==> src/rtl/clkdiv_pkg.sv <==
// clkdiv_pkg - shared constants for the clock divider bank.
//   CNT_W_DEF / NUM_CH_DEF : default counter width and channel count
//   HALF_10HZ / HALF_6HZ   : half-period values for a 100 MHz base clock
//   ch_idx_w()             : width of a channel index (at least 1 bit)
package clkdiv_pkg;

  localparam int CNT_W_DEF  = 27;
  localparam int NUM_CH_DEF = 4;

  // The divider toggles every N+1 cycles, so 10 Hz from 100 MHz needs
  // N = 100e6 / (2*10) - 1.
  localparam int HALF_10HZ = 4_999_999;
  localparam int HALF_6HZ  = 8_333_332;

  function automatic int ch_idx_w(input int n);
    return (n > 1) ? $clog2(n) : 1;
  endfunction

endpackage

==> src/rtl/clock_div_ch.sv <==
// clock_div_ch - one divider channel.
//   clk_i      : system clock, rising edge
//   rst_ni     : synchronous active-low reset
//   en_i       : run enable; counter and output hold while low
//   wr_i       : load wr_half_i into the pending half-period
//   wr_half_i  : new half-period N (toggle every N+1 cycles)
//   sync_i     : restart phase: counter and output cleared, pending adopted
//   slowclk_o  : divided square wave (registered)
//   tick_o     : one-cycle pulse on every slowclk_o toggle
// Optional build macro CLKDIV_TICK_EN: when undefined tick_o is tied to 0
// and no tick flop exists.
module clock_div_ch
  import clkdiv_pkg::*;
#(
  parameter int               CNT_W    = CNT_W_DEF,
  parameter logic [CNT_W-1:0] DEF_HALF = CNT_W'(HALF_10HZ)
) (
  input  logic             clk_i,
  input  logic             rst_ni,
  input  logic             en_i,
  input  logic             wr_i,
  input  logic [CNT_W-1:0] wr_half_i,
  input  logic             sync_i,
  output logic             slowclk_o,
  output logic             tick_o
);

  logic [CNT_W-1:0] cnt_q, cnt_d;
  logic [CNT_W-1:0] act_q, act_d;
  logic [CNT_W-1:0] pend_q, pend_d;
  logic             slow_q, slow_d;
  logic             term;

  // Terminal only counts when actually running; sync overrides it.
  assign term = en_i && !sync_i && (cnt_q == act_q);

  always_comb begin
    // A write always lands in pending; pend_d is also what act adopts, so a
    // write in the same cycle as a wrap or sync takes effect immediately.
    pend_d = wr_i ? wr_half_i : pend_q;
    act_d  = act_q;
    cnt_d  = cnt_q;
    slow_d = slow_q;
    if (sync_i) begin
      cnt_d  = '0;
      slow_d = 1'b0;
      act_d  = pend_d;
    end else if (en_i) begin
      if (term) begin
        // Wrap before the increment can overflow, so an all-ones half-period
        // is legal.
        cnt_d  = '0;
        slow_d = ~slow_q;
        act_d  = pend_d;
      end else begin
        cnt_d = cnt_q + CNT_W'(1);
      end
    end
  end

  always_ff @(posedge clk_i) begin
    if (!rst_ni) begin
      cnt_q  <= '0;
      act_q  <= DEF_HALF;
      pend_q <= DEF_HALF;
      slow_q <= 1'b0;
    end else begin
      cnt_q  <= cnt_d;
      act_q  <= act_d;
      pend_q <= pend_d;
      slow_q <= slow_d;
    end
  end

  assign slowclk_o = slow_q;

`ifdef CLKDIV_TICK_EN
  logic tick_q;

  always_ff @(posedge clk_i) begin
    if (!rst_ni) tick_q <= 1'b0;
    else         tick_q <= term;
  end

  assign tick_o = tick_q;
`else
  assign tick_o = 1'b0;
`endif

endmodule

==> src/rtl/clock_div_bank.sv <==
// clock_div_bank - bank of NUM_CH independent programmable clock dividers.
//   clk_i      : system clock, rising edge
//   rst_ni     : synchronous active-low reset
//   en_i       : per-channel run enable
//   wr_en_i    : single-cycle half-period write strobe
//   wr_ch_i    : channel written; out-of-range indices are ignored
//   wr_half_i  : half-period N; channel toggles every N+1 cycles
//   sync_i     : realign all channels to phase zero
//   slowclk_o  : per-channel divided clock (registered)
//   tick_o     : per-channel toggle pulse
// Optional build macro CLKDIV_TICK_EN enables tick_o (otherwise constant 0).
module clock_div_bank
  import clkdiv_pkg::*;
#(
  parameter int               NUM_CH   = NUM_CH_DEF,
  parameter int               CNT_W    = CNT_W_DEF,
  parameter logic [CNT_W-1:0] DEF_HALF = CNT_W'(HALF_10HZ),
  localparam int              CH_W     = ch_idx_w(NUM_CH)
) (
  input  logic              clk_i,
  input  logic              rst_ni,
  input  logic [NUM_CH-1:0] en_i,
  input  logic              wr_en_i,
  input  logic [CH_W-1:0]   wr_ch_i,
  input  logic [CNT_W-1:0]  wr_half_i,
  input  logic              sync_i,
  output logic [NUM_CH-1:0] slowclk_o,
  output logic [NUM_CH-1:0] tick_o
);

  logic [NUM_CH-1:0] wr_sel;

  // One-hot write decode; an index with no matching channel selects nothing.
  always_comb begin
    wr_sel = '0;
    for (int i = 0; i < NUM_CH; i++) begin
      wr_sel[i] = wr_en_i && (wr_ch_i == CH_W'(i));
    end
  end

  for (genvar g = 0; g < NUM_CH; g++) begin : g_ch
    clock_div_ch #(
      .CNT_W    (CNT_W),
      .DEF_HALF (DEF_HALF)
    ) u_ch (
      .clk_i     (clk_i),
      .rst_ni    (rst_ni),
      .en_i      (en_i[g]),
      .wr_i      (wr_sel[g]),
      .wr_half_i (wr_half_i),
      .sync_i    (sync_i),
      .slowclk_o (slowclk_o[g]),
      .tick_o    (tick_o[g])
    );
  end

endmodule

==> config.mk <==
export PLATFORM = asap7
export DESIGN_NAME = clock_div_bank
export DESIGN_NICKNAME = d
export VERILOG_FILES = /design/src/rtl/clkdiv_pkg.sv /design/src/rtl/clock_div_ch.sv /design/src/rtl/clock_div_bank.sv
export SDC_FILE = /design/constraint.sdc
export NUM_CORES = 1
export LEC_CHECK = 0
export ABC_CLOCK_PERIOD_IN_PS = 390
export BUFFER_PORTS_ARGS = -buffer_cell BUFx4_ASAP7_75t_R
export CORE_MARGIN = 2
export CORE_UTILIZATION = 55
export CORNER = BC
export CTS_CLUSTER_DIAMETER = 10
export CTS_CLUSTER_SIZE = 40
export DETAILED_ROUTE_END_ITERATION = 6
export GPL_ROUTABILITY_DRIVEN = 1
export PLACE_DENSITY = 0.78
export SETUP_SLACK_MARGIN = 10.0
export SLEW_MARGIN = 0
export SYNTH_ARGS = -nofsm -noshare
export SYNTH_HDL_FRONTEND = slang
export SYNTH_HIERARCHICAL = 1
export SYNTH_MINIMUM_KEEP_SIZE = 0
export SYNTH_SLANG_ARGS = --single-unit
==> constraint.sdc <==
# times in ps, capacitances in fF
create_clock -name clk_i -period 390 [get_ports clk_i]
set_clock_uncertainty 5 [all_clocks]
set_input_delay 0 -clock clk_i [delete_from_list [all_inputs] [get_ports clk_i]]
set_output_delay 0 -clock clk_i [all_outputs]
set_load 5 [all_outputs]
==> flow_summary.yaml, run 1 <==
timing:
  layout_setup_ws_ps: 93.2
  report.final.hold_viol_count: 0
  timing.max_slew.rel_slack: 0.564
  grt_setup_unrepaired: "false"
  worst_hold_slack_ps: 2.92
  period_share: 0.761
  clock.fmax_mhz: 3370
  setup_viol: 0
  timing.final.max_slew_violations: 0
  timing.setup.tns_ps: 0
  max_slew.worst_pin.slew_ps: 139
  layout_min_cycle_time_ps: 297
final_layout:
  num-nets-final: 1785
  n_fill_cell: 1872
  final_cell_count_no_fill: 1904
  antenna_cells: 0
  multiInputGateArea_sq_um: 113
  register_cell_area_after_layout_sq_um: 95.6
  layout-drive-gt1-share: 0.444
  layout-area-overhead-vs-synth_pct: 7.07
placed_design:
  place.gp.congestion: 0.567
  dp_slack_ps: 97.9
  buffer_ports.inserted: 40
  placed_cells: 1687
  dp_hpwl_microns: 2740
logic_synthesis:
  synth-adder-area-share: 0
  synthXorXnorAreaFrac: 0.109
  synthesis.area_sq_um: 225
  share_of_flip_flops_with_an_asynchronous_set_or_reset: 0
  yosysMostFrequentCell: "DFFHQNx1"
  post_synth_inst_count: 1638
  synth_top_cell_area_share: 0.426
  synthTopCellsByCount: "328 x DFFHQNx1, 128 x AND2x2, 128 x BUFx2"
  postSynthNetCount: 1675
  synth_area_leaders: "DFFHQNx1 43%, XNOR2x2 6.9%, AND2x2 5.0%, OA21x2 4.9%, OR3x1 4.7%"
  synth_cell_types: 32
  syn_area_per_cell_sq_um: 0.137
  simple_gate_share_of_the_synthesized_area: 0.266
  synth-warning-count: 36
  synth_top_cell_by_area: "DFFHQNx1"
  synth_compound_gate_area_share: 0.127
  ys_seq_area_frac: 0.426
  postSynth.topFlopCell: "DFFHQNx1"
  yosys_register_bits: 328
  combinational_family_with_the_most_area_after_synthesis: "simple AND/OR/NAND/NOR gates"
global_routing:
  global_route.overflow_total: 0
  grt_first_pass_wirelength_microns: 6660
  vias_in_the_first_global_route: 13200
  groute.usage.overall: 0.0840
  grt_start_max_net_pins: 56
hold_path:
  hold_path.class: "in -> reg"
pwr:
  comb_power_share: 0.115
  internal_power_mw: 1.69
  power_per_cell_area_nw_per_um2: 9410
  p_total_mw: 2.26
  power.switching_mw: 0.567
  vdd_drop_max_mv: 3.80
  power.share.switching: 0.251
  power_frac_seq: 0.593
  p_leak_nw: 159
  clock_power_share: 0.292
setup_path:
  slowest_delay_ps: 63
  critPathMostFrequentCell: "AND4x1"
  timing.setup.critical_path_class: "reg -> reg"
  timing.critical_path.from_type: "register"
  crit_family: "simple AND/OR/NAND/NOR gates"
  setup.worst_path.end_class: "register"
  path_buf_inv: 1
  required_ps: 459
  worstPathArrival_ps: 365
  critical_path.max_fanout: 30
  crit_path_cell_trace: "XNOR2x2 -> AND4x1 -> AND4x1 -> AND4x2 -> NOR3x2 -> AND3x1 -> BUFx2"
  cpMaxStageDelayCell: "AND4x2"
clocking:
  cts_setup_buffers: 0
  cts-root-to-sink-buffers: 3
  clock_pin_slew_reported_for_the_worst_setup_and_hold_paths_after_clock_tree_synthesis_ps: 28
  numCtsBuffers: 15
  clock_sink_count: 328
  tritoncts_clock_tree: "done"
  clk-insertion-delay-late_ps: 75
  buffer_cell_driving_the_clock_tree_root: "BUFx4"
  htree_num_levels: 1
  cts.repair.resized: 0
  cts-hold-fix-buffers: 192
die:
  die_height_microns: 24.2
  die_x_microns: 24.2
  fp.dieArea_sq_um: 586
  io_pins: 45
  placementRows: 74
  core_area_sq_um: 402
  initial_core_util: 0.558
route:
  detail_route.wl_per_cell_microns: 2.21
  drt-vias-per-instance: 7.42
  routed_wirelength_microns: 4220
  remaining_antenna_violation_count: 0
  drtIter0Drc: 327
  vias: 14100
  route.detailed.drc: 0
  first_pass_iters: 5
run_status:
  run_status: "complete, no violations"
flow_run:
  drv.max_cap_violation_count: 0
per-layer routing:
layer / global-route usage / vias up / routed length [microns]
M7: 0 / - / 0
M6: 0 / 0 / 6
M5: 0.00792 / 4 / 46
M4: 0.0175 / 34 / 452
M3: 0.175 / 673 / 2100
M2: 0.205 / 7738 / 1610
M1: - / 5674 / -
power groups by stage:
stage / logic (mW) / registers (mW) / clock network [mW]
6_report: 0.260 / 1.34 / 0.660
5_1_grt: 0.271 / 1.34 / 0.692
4_1_cts: 0.258 / 1.34 / 0.662
3_5_place_dp: 0.217 / 1.39 / 0
3_3_place_gp: 0.215 / 1.39 / 0
2_1_floorplan: 0.195 / 1.39 / 0
cell type report:
class / count / area share
flip-flops and latches: 328 / 0.398
multi-input cells: 1060 / 0.468
well taps: 148 / 0.0179
clock inverters: 5 / 0.00473
clock buffers: 20 / 0.0139
inverters: 98 / 0.0182
repair buffers: 241 / 0.0785
tie cells: 4 / 0.000728
sequential cells by signal, indices dropped and copies added, names as in the netlist:
name	flops
g_ch.u_ch/pend_q	108
g_ch.u_ch/slowclk_o	4
g_ch.u_ch/cnt_q	108
g_ch.u_ch/act_q	108
cells by family (layout without fill, tap and decap cells):
kind of cell    count (synthesis)  in the layout
simple gates                  644            644
flops                         328            328
compound gates                264            264
buf+inv                       246            364
xor+xnor                      152            152
other cells                     4              4
tightest hold or removal path, stage by stage:
cell     delay [ps]
BUFx2            10
BUFx2            11
BUFx2            11
BUFx4            17
BUFx2            14
XNOR2x2          18
AND2x2           13
per-stage QoR:
stage               instance area, sq um  utilization
finish                               240        0.597
global route                         240        0.597
CTS                                  240        0.597
detailed placement                   222        0.552
global placement                     222        0.552
floorplan                            225            -
path summary, 6_finish.rpt:
| kind | end | slack [ps] | depth (start not counted) | from |
|---|---|---|---|---|
| max | g_ch[1].u_ch/cnt_q[1] | 93 | 7 | g_ch[1].u_ch/cnt_q[2] |
| min | g_ch[1].u_ch/cnt_q[0] | 3 | 7 | en_i[1] |
| max reg2reg | g_ch[1].u_ch/cnt_q[1] | 93 | 7 | g_ch[1].u_ch/cnt_q[2] |
| min reg2reg | g_ch[2].u_ch/cnt_q[5] | 44 | 2 | g_ch[2].u_ch/cnt_q[5] |
cells in the final DEF (no fill, tap or decap), types with 6 or more instances in the layout:
| cell type | instances |
|---|---|
| INVx1 | 92 |
| OR4x1 | 88 |
| AOI22x1 | 16 |
| BUFx4 | 43 |
| OR2x2 | 20 |
| INVx2 | 6 |
| OR5x1 | 8 |
| XNOR2x2 | 96 |
| AND4x1 | 24 |
| BUFx3 | 9 |
| OA21x2 | 108 |
| AND3x1 | 53 |
| BUFx2 | 194 |
| OA211x2 | 60 |
| AO21x1 | 44 |
| OR3x1 | 120 |
| OAI21x1 | 16 |
| XOR2x2 | 56 |
| AND2x2 | 128 |
| BUFx8 | 12 |
| NAND2x1 | 80 |
| AO21x2 | 12 |
| NOR2x1 | 104 |
| DFFHQNx1 | 328 |
Note: power is estimated with default switching activity, not from simulation.
==> run 2: changes to the inputs <==
ABC_CLOCK_PERIOD_IN_PS = 250   (was 390)
PLACE_DENSITY = 0.81   (was 0.78)
clock period = 250 ps   (was 390 ps; I/O delays follow)
==> run 2 against run 1 <==
Flip-flop and latch count unchanged. Design area increased by 2.8%. Final cell count increased by 3.3%. Critical path type unchanged. Critical endpoint is now g_ch[0].u_ch/cnt_q[25]. First-iteration DRC count increased by 24%. Maximum frequency increased by 23%.
==> flow_summary.yaml, run 2 (synthesis results as in run 1) <==
clocking:
  clock_pin_slew_reported_for_the_worst_setup_and_hold_paths_after_clock_tree_synthesis_ps: 32
  buffer_cell_driving_the_clock_tree_root: "BUFx4"
  tritoncts_clock_tree: "done"
  clock_sink_count: 328
  clk-insertion-delay-late_ps: 74
  cts-root-to-sink-buffers: 3
  numCtsBuffers: 15
  htree_num_levels: 1
setup_path:
  timing.critical_path.from_type: "register"
  critical_path.max_fanout: 27
  required_ps: 315
  timing.setup.critical_path_class: "reg -> reg"
  worstPathArrival_ps: 307
  setup.worst_path.end_class: "register"
final_layout:
  layout.cells.most_common_list: "326 x DFFHQNx1, 165 x BUFx2, 128 x AND2x2, 114 x OR3x1, 108 x OA21x2"
  antenna_cells: 0
  largest_registers: "g_ch.u_ch/act_q x108, g_ch.u_ch/cnt_q x108, g_ch.u_ch/pend_q x108"
  register_cell_area_after_layout_sq_um: 95.7
  commonest_non_fill_non_tap_cell_in_the_layout: "DFFHQNx1"
  n_fill_cell: 1805
  multiInputGateArea_sq_um: 114
  utilization: 0.614
  num-nets-final: 1847
  final_cell_count_no_fill: 1966
  layout-area-overhead-vs-synth_pct: 10.1
  fin_area_sq_um: 247
  layout-drive-gt1-share: 0.465
route:
  drtIter0Drc: 407
  m2_length_microns: 1650
  vias: 14700
  m3RoutedLength_microns: 2170
  route.m4.wl_microns: 349
  detail_route.wl_per_cell_microns: 2.18
  route.detailed.drc: 0
  remaining_antenna_violation_count: 0
  drt-vias-per-instance: 7.48
  routed_wirelength_microns: 4300
  first_pass_iters: 4
hold_path:
  hold_path.class: "in -> reg"
placed_design:
  dp_hpwl_microns: 2870
  placed_cells: 1757
  placed_inst_area_sq_um: 228
  buffer_ports.inserted: 40
  place.gp.congestion: 0.583
  dp_slack_ps: -1.53
run_status:
  run_status: "complete, no violations"
timing:
  grt_setup_unrepaired: "true"
  clock.fmax_mhz: 4130
  period_share: 0.969
  timing.setup.tns_ps: 0
  layout_setup_ws_ps: 7.77
  layout_min_cycle_time_ps: 242
  max_slew.worst_pin.slew_ps: 123
  worst_hold_slack_ps: 2.03
  timing.max_slew.rel_slack: 0.615
  setup_viol: 0
  timing.final.max_slew_violations: 0
  report.final.hold_viol_count: 0
pwr:
  vdd_drop_max_mv: 7.84
  clock_power_share: 0.279
  power.share.switching: 0.259
  power_frac_seq: 0.603
  internal_power_mw: 2.57
  power.switching_mw: 0.897
  p_total_mw: 3.47
  comb_power_share: 0.118
  power_per_cell_area_nw_per_um2: 14000
  p_leak_nw: 169
flow_run:
  drv.max_cap_violation_count: 0
global_routing:
  groute.usage.overall: 0.0850
  global_route.overflow_total: 0
  vias_in_the_first_global_route: 13400
  grt_first_pass_wirelength_microns: 6730
  grt_start_max_net_pins: 43
die:
  initial_core_util: 0.558
  core_area_sq_um: 402
  die_x_microns: 24.2
  placementRows: 74
  io_pins: 45
  fp.dieArea_sq_um: 586
  die_height_microns: 24.2
-- run 2: changes by cell type in the layout (fill, tap and decap cells not counted), moves of 2 or more --
cell	before	now
BUFx3	9	86
BUFx2	194	165
BUFx6f	0	6
OR3x1	120	114
OR3x2	0	6
NOR3x2	4	7
DFFHQNx1	328	326
DFFHQNx2	0	2
INVx6	0	2
NOR2x2	4	6
NOR3x1	0	2
-- run 2: area by class of cell --
type	instances	area share
Multi-Input combinational cell	1068	0.462
Sequential cell	328	0.387
Timing Repair Buffer	295	0.0986
Inverter	98	0.0177
Tap cell	148	0.0175
Clock buffer	18	0.0108
Clock inverter	7	0.00554
Tie cell	4	0.000708
-- run 2: power by group through the flow --
| stage | sequential (mW) | combinational [mW] | clock [mW] |
|---|---|---|---|
| floorplan | 2.17 | 0.305 | 0 |
| global placement | 2.17 | 0.342 | 0 |
| detailed placement | 2.17 | 0.345 | 0 |
| CTS | 2.09 | 0.402 | 0.972 |
| global route | 2.09 | 0.426 | 1.02 |
| finish | 2.09 | 0.409 | 0.970 |
-- run 2: repair_timing --
item | 4_1_cts | 5_1_grt
endpoints found under the hold margin | 256 | 1
setup buffers | 0 | 13
gates resized for setup | 2 | 7
gates cloned | 3 | 5
endpoints found under the setup margin | 59 | 136
pin swaps | 2 | 8
hold buffers | 162 | 1
-- run 2: metal layers --
layer,global-route usage,up-vias,part of all wire
M7,0,-,0
M3,0.179,768,0.51
M6,0,0,0
M1,-,5808,-
M4,0.0108,93,0.081
M2,0.203,8042,0.38
M5,0.0176,0,0.029
-- run 2: critical path: stages (launching register included) --
cell and delay, ps:
DFFHQNx1 54, XNOR2x2 26, AND4x1 24, AND3x1 19, AND4x2 37, NOR3x2 37, AND2x2 31
-- run 2: worst paths after layout --
check                                            from  slack [ps]                endpoint  cells past startpoint
worst max-delay path            g_ch[0].u_ch/cnt_q[9]           8  g_ch[0].u_ch/cnt_q[25]                      6
worst min register to register  g_ch[2].u_ch/cnt_q[5]          44   g_ch[2].u_ch/cnt_q[5]                      2
worst max register to register  g_ch[0].u_ch/cnt_q[9]           8  g_ch[0].u_ch/cnt_q[25]                      6
worst min-delay path                       wr_ch_i[1]           2  g_ch[3].u_ch/pend_q[6]                      5
==> run 3: changes to the inputs <==
ABC_CLOCK_PERIOD_IN_PS = 230   (was 250)
CELL_PAD_IN_SITES_DETAIL_PLACEMENT = 0   (was unset)
CELL_PAD_IN_SITES_GLOBAL_PLACEMENT = 1   (was unset)
CORE_UTILIZATION = 51   (was 55)
PLACE_DENSITY = 0.86   (was 0.81)
clock period = 230 ps   (was 250 ps; I/O delays follow)
==> run 3 against run 2 <==
The flow now finishes with violations (setup timing). Worst setup slack got worse by 16 ps. Register-to-register slack got worse by 16 ps. First-iteration DRC count rose by 8.8%. Clock power rose by 24%. Critical path depth rose by 2. Critical path type unchanged.
==> flow_summary.yaml, run 3 (synthesis results as in run 1) <==
die:
  initial_core_util: 0.517
  io_pins: 45
  core_area_sq_um: 434
  placementRows: 77
  die_height_microns: 25.0
  fp.dieArea_sq_um: 624
  die_x_microns: 25.0
timing:
  period_share: 1.04
  layout_min_cycle_time_ps: 238
  timing.max_slew.rel_slack: 0.592
  setup_viol: 58
  max_slew.worst_pin.slew_ps: 131
  report.final.hold_viol_count: 0
  grt_setup_unrepaired: "true"
  layout_setup_ws_ps: -8.27
  clock.fmax_mhz: 4200
  timing.final.max_slew_violations: 0
global_routing:
  grt_start_max_net_pins: 56
  global_route.overflow_total: 0
  groute.usage.overall: 0.0881
  vias_in_the_first_global_route: 14200
  grt_first_pass_wirelength_microns: 7280
pwr:
  power_frac_seq: 0.575
  clock_power_share: 0.304
  vdd_drop_max_mv: 8.93
  p_leak_nw: 192
  comb_power_share: 0.121
  power.share.switching: 0.278
  power.switching_mw: 1.10
  power_per_cell_area_nw_per_um2: 14900
  p_total_mw: 3.95
  internal_power_mw: 2.85
setup_path:
  crit_family: "simple AND/OR/NAND/NOR gates"
  slowest_delay_ps: 54
  timing.critical_path.from_type: "register"
  path_buf_inv: 2
  crit_path_cell_trace: "XNOR2x2 -> AND4x1 -> AND4x1 -> AND4x2 -> BUFx6f -> BUFx12f -> XNOR2x2 -> AND3x1"
  required_ps: 291
  cpMaxStageDelayCell: "DFFHQNx2"
  critical_path.max_fanout: 7
  timing.setup.critical_path_class: "reg -> reg"
  setup.worst_path.end_class: "register"
  worstPathArrival_ps: 299
route:
  drt-vias-per-instance: 7.18
  m2_length_microns: 1830
  remaining_antenna_violation_count: 0
  first_pass_iters: 4
  routed_wirelength_microns: 4670
  detail_route.wl_per_cell_microns: 2.21
  m3RoutedLength_microns: 2240
  route.detailed.drc: 0
  route.m4.wl_microns: 503
  vias: 15200
  drtIter0Drc: 443
placed_design:
  dp_hpwl_microns: 3010
  placed_inst_area_sq_um: 235
  place.gp.congestion: 0.567
  buffer_ports.inserted: 40
  placed_cells: 1827
  dp_slack_ps: -13.8
hold_path:
  hold_path.class: "in -> reg"
clocking:
  numCtsBuffers: 15
  cts-root-to-sink-buffers: 3
  tritoncts_clock_tree: "done"
  clk-insertion-delay-late_ps: 77
  clock_sink_count: 328
  buffer_cell_driving_the_clock_tree_root: "BUFx4"
  htree_num_levels: 1
  clock_pin_slew_reported_for_the_worst_setup_and_hold_paths_after_clock_tree_synthesis_ps: 39
final_layout:
  antenna_cells: 0
  commonest_non_fill_non_tap_cell_in_the_layout: "DFFHQNx1"
  layout-area-overhead-vs-synth_pct: 17.9
  layout-drive-gt1-share: 0.513
  final_cell_count_no_fill: 2112
  layout.cells.most_common_list: "311 x DFFHQNx1, 187 x BUFx2, 160 x BUFx3, 113 x AND2x2, 109 x OR3x1"
  largest_registers: "g_ch.u_ch/act_q x108, g_ch.u_ch/cnt_q x108, g_ch.u_ch/pend_q x108"
  num-nets-final: 1987
  fin_area_sq_um: 265
run_status:
  failed_checks: "setup timing"
  run_status: "finished, violations left"
flow_run:
  drv.max_cap_violation_count: 0
run 3: worst paths after layout:
check	start	to	slack [ps]	depth (start not counted)
worst max register to register	g_ch[1].u_ch/cnt_q[14]	g_ch[1].u_ch/slowclk_o	-8	8
worst max-delay path	g_ch[1].u_ch/cnt_q[14]	g_ch[1].u_ch/slowclk_o	-8	8
worst min-delay path	en_i[3]	g_ch[3].u_ch/cnt_q[0]	0.4	7
worst min register to register	g_ch[2].u_ch/cnt_q[5]	g_ch[2].u_ch/cnt_q[5]	43	2
run 3: power by group through the flow:
stage	Combinational (mW)	Clock (mW)	Sequential (mW)
2_1_floorplan	0.331	0	2.36
3_3_place_gp	0.382	0	2.36
3_5_place_dp	0.384	0	2.36
4_1_cts	0.471	1.20	2.27
5_1_grt	0.499	1.26	2.28
6_report	0.478	1.20	2.27
run 3: what timing repair did:
item,in CTS,in global routing
setup buffers,38,6
pin swaps,76,89
endpoints found under the hold margin,260,1
gates cloned,27,4
hold buffers,185,1
gates resized for setup,55,38
endpoints found under the setup margin,206,217
run 3: layout make-up:
type	count	area, sq um
clock inverters	10	3.46
inverters	98	4.37
well taps	154	4.49
tie cells	4	0.175
clock buffers	15	2.41
repair buffers	429	38.0
flip-flops and latches	328	95.9
multi-input cells	1074	116
fillers	2011	170
run 3: worst min-delay path: stages:
cell and delay [ps]:
BUFx2 10, BUFx2 12, BUFx2 12, BUFx4 17, BUFx2 14, XNOR2x2 18, AND2x2 14
run 3: per-stage QoR:
| step | hold WS (ps) | setup TNS, ps | util |
|---|---|---|---|
| floorplan | 0.866 | -32.4 | - |
| global placement | 28.2 | -307 | 0.541 |
| CTS | 0.00325 | 0 | 0.604 |
| detailed placement | 28.3 | -463 | 0.541 |
| global route | 0.228 | -339 | 0.610 |
| finish | 0.354 | -146 | 0.610 |
run 3: metal layers:
layer	part of all wire	global-route usage	vias up
M7	0	0	-
M1	-	-	6095
M4	0.11	0.0133	47
M2	0.39	0.223	8304
M5	0.018	0.0117	4
M6	0.0013	0	0
M3	0.48	0.179	708
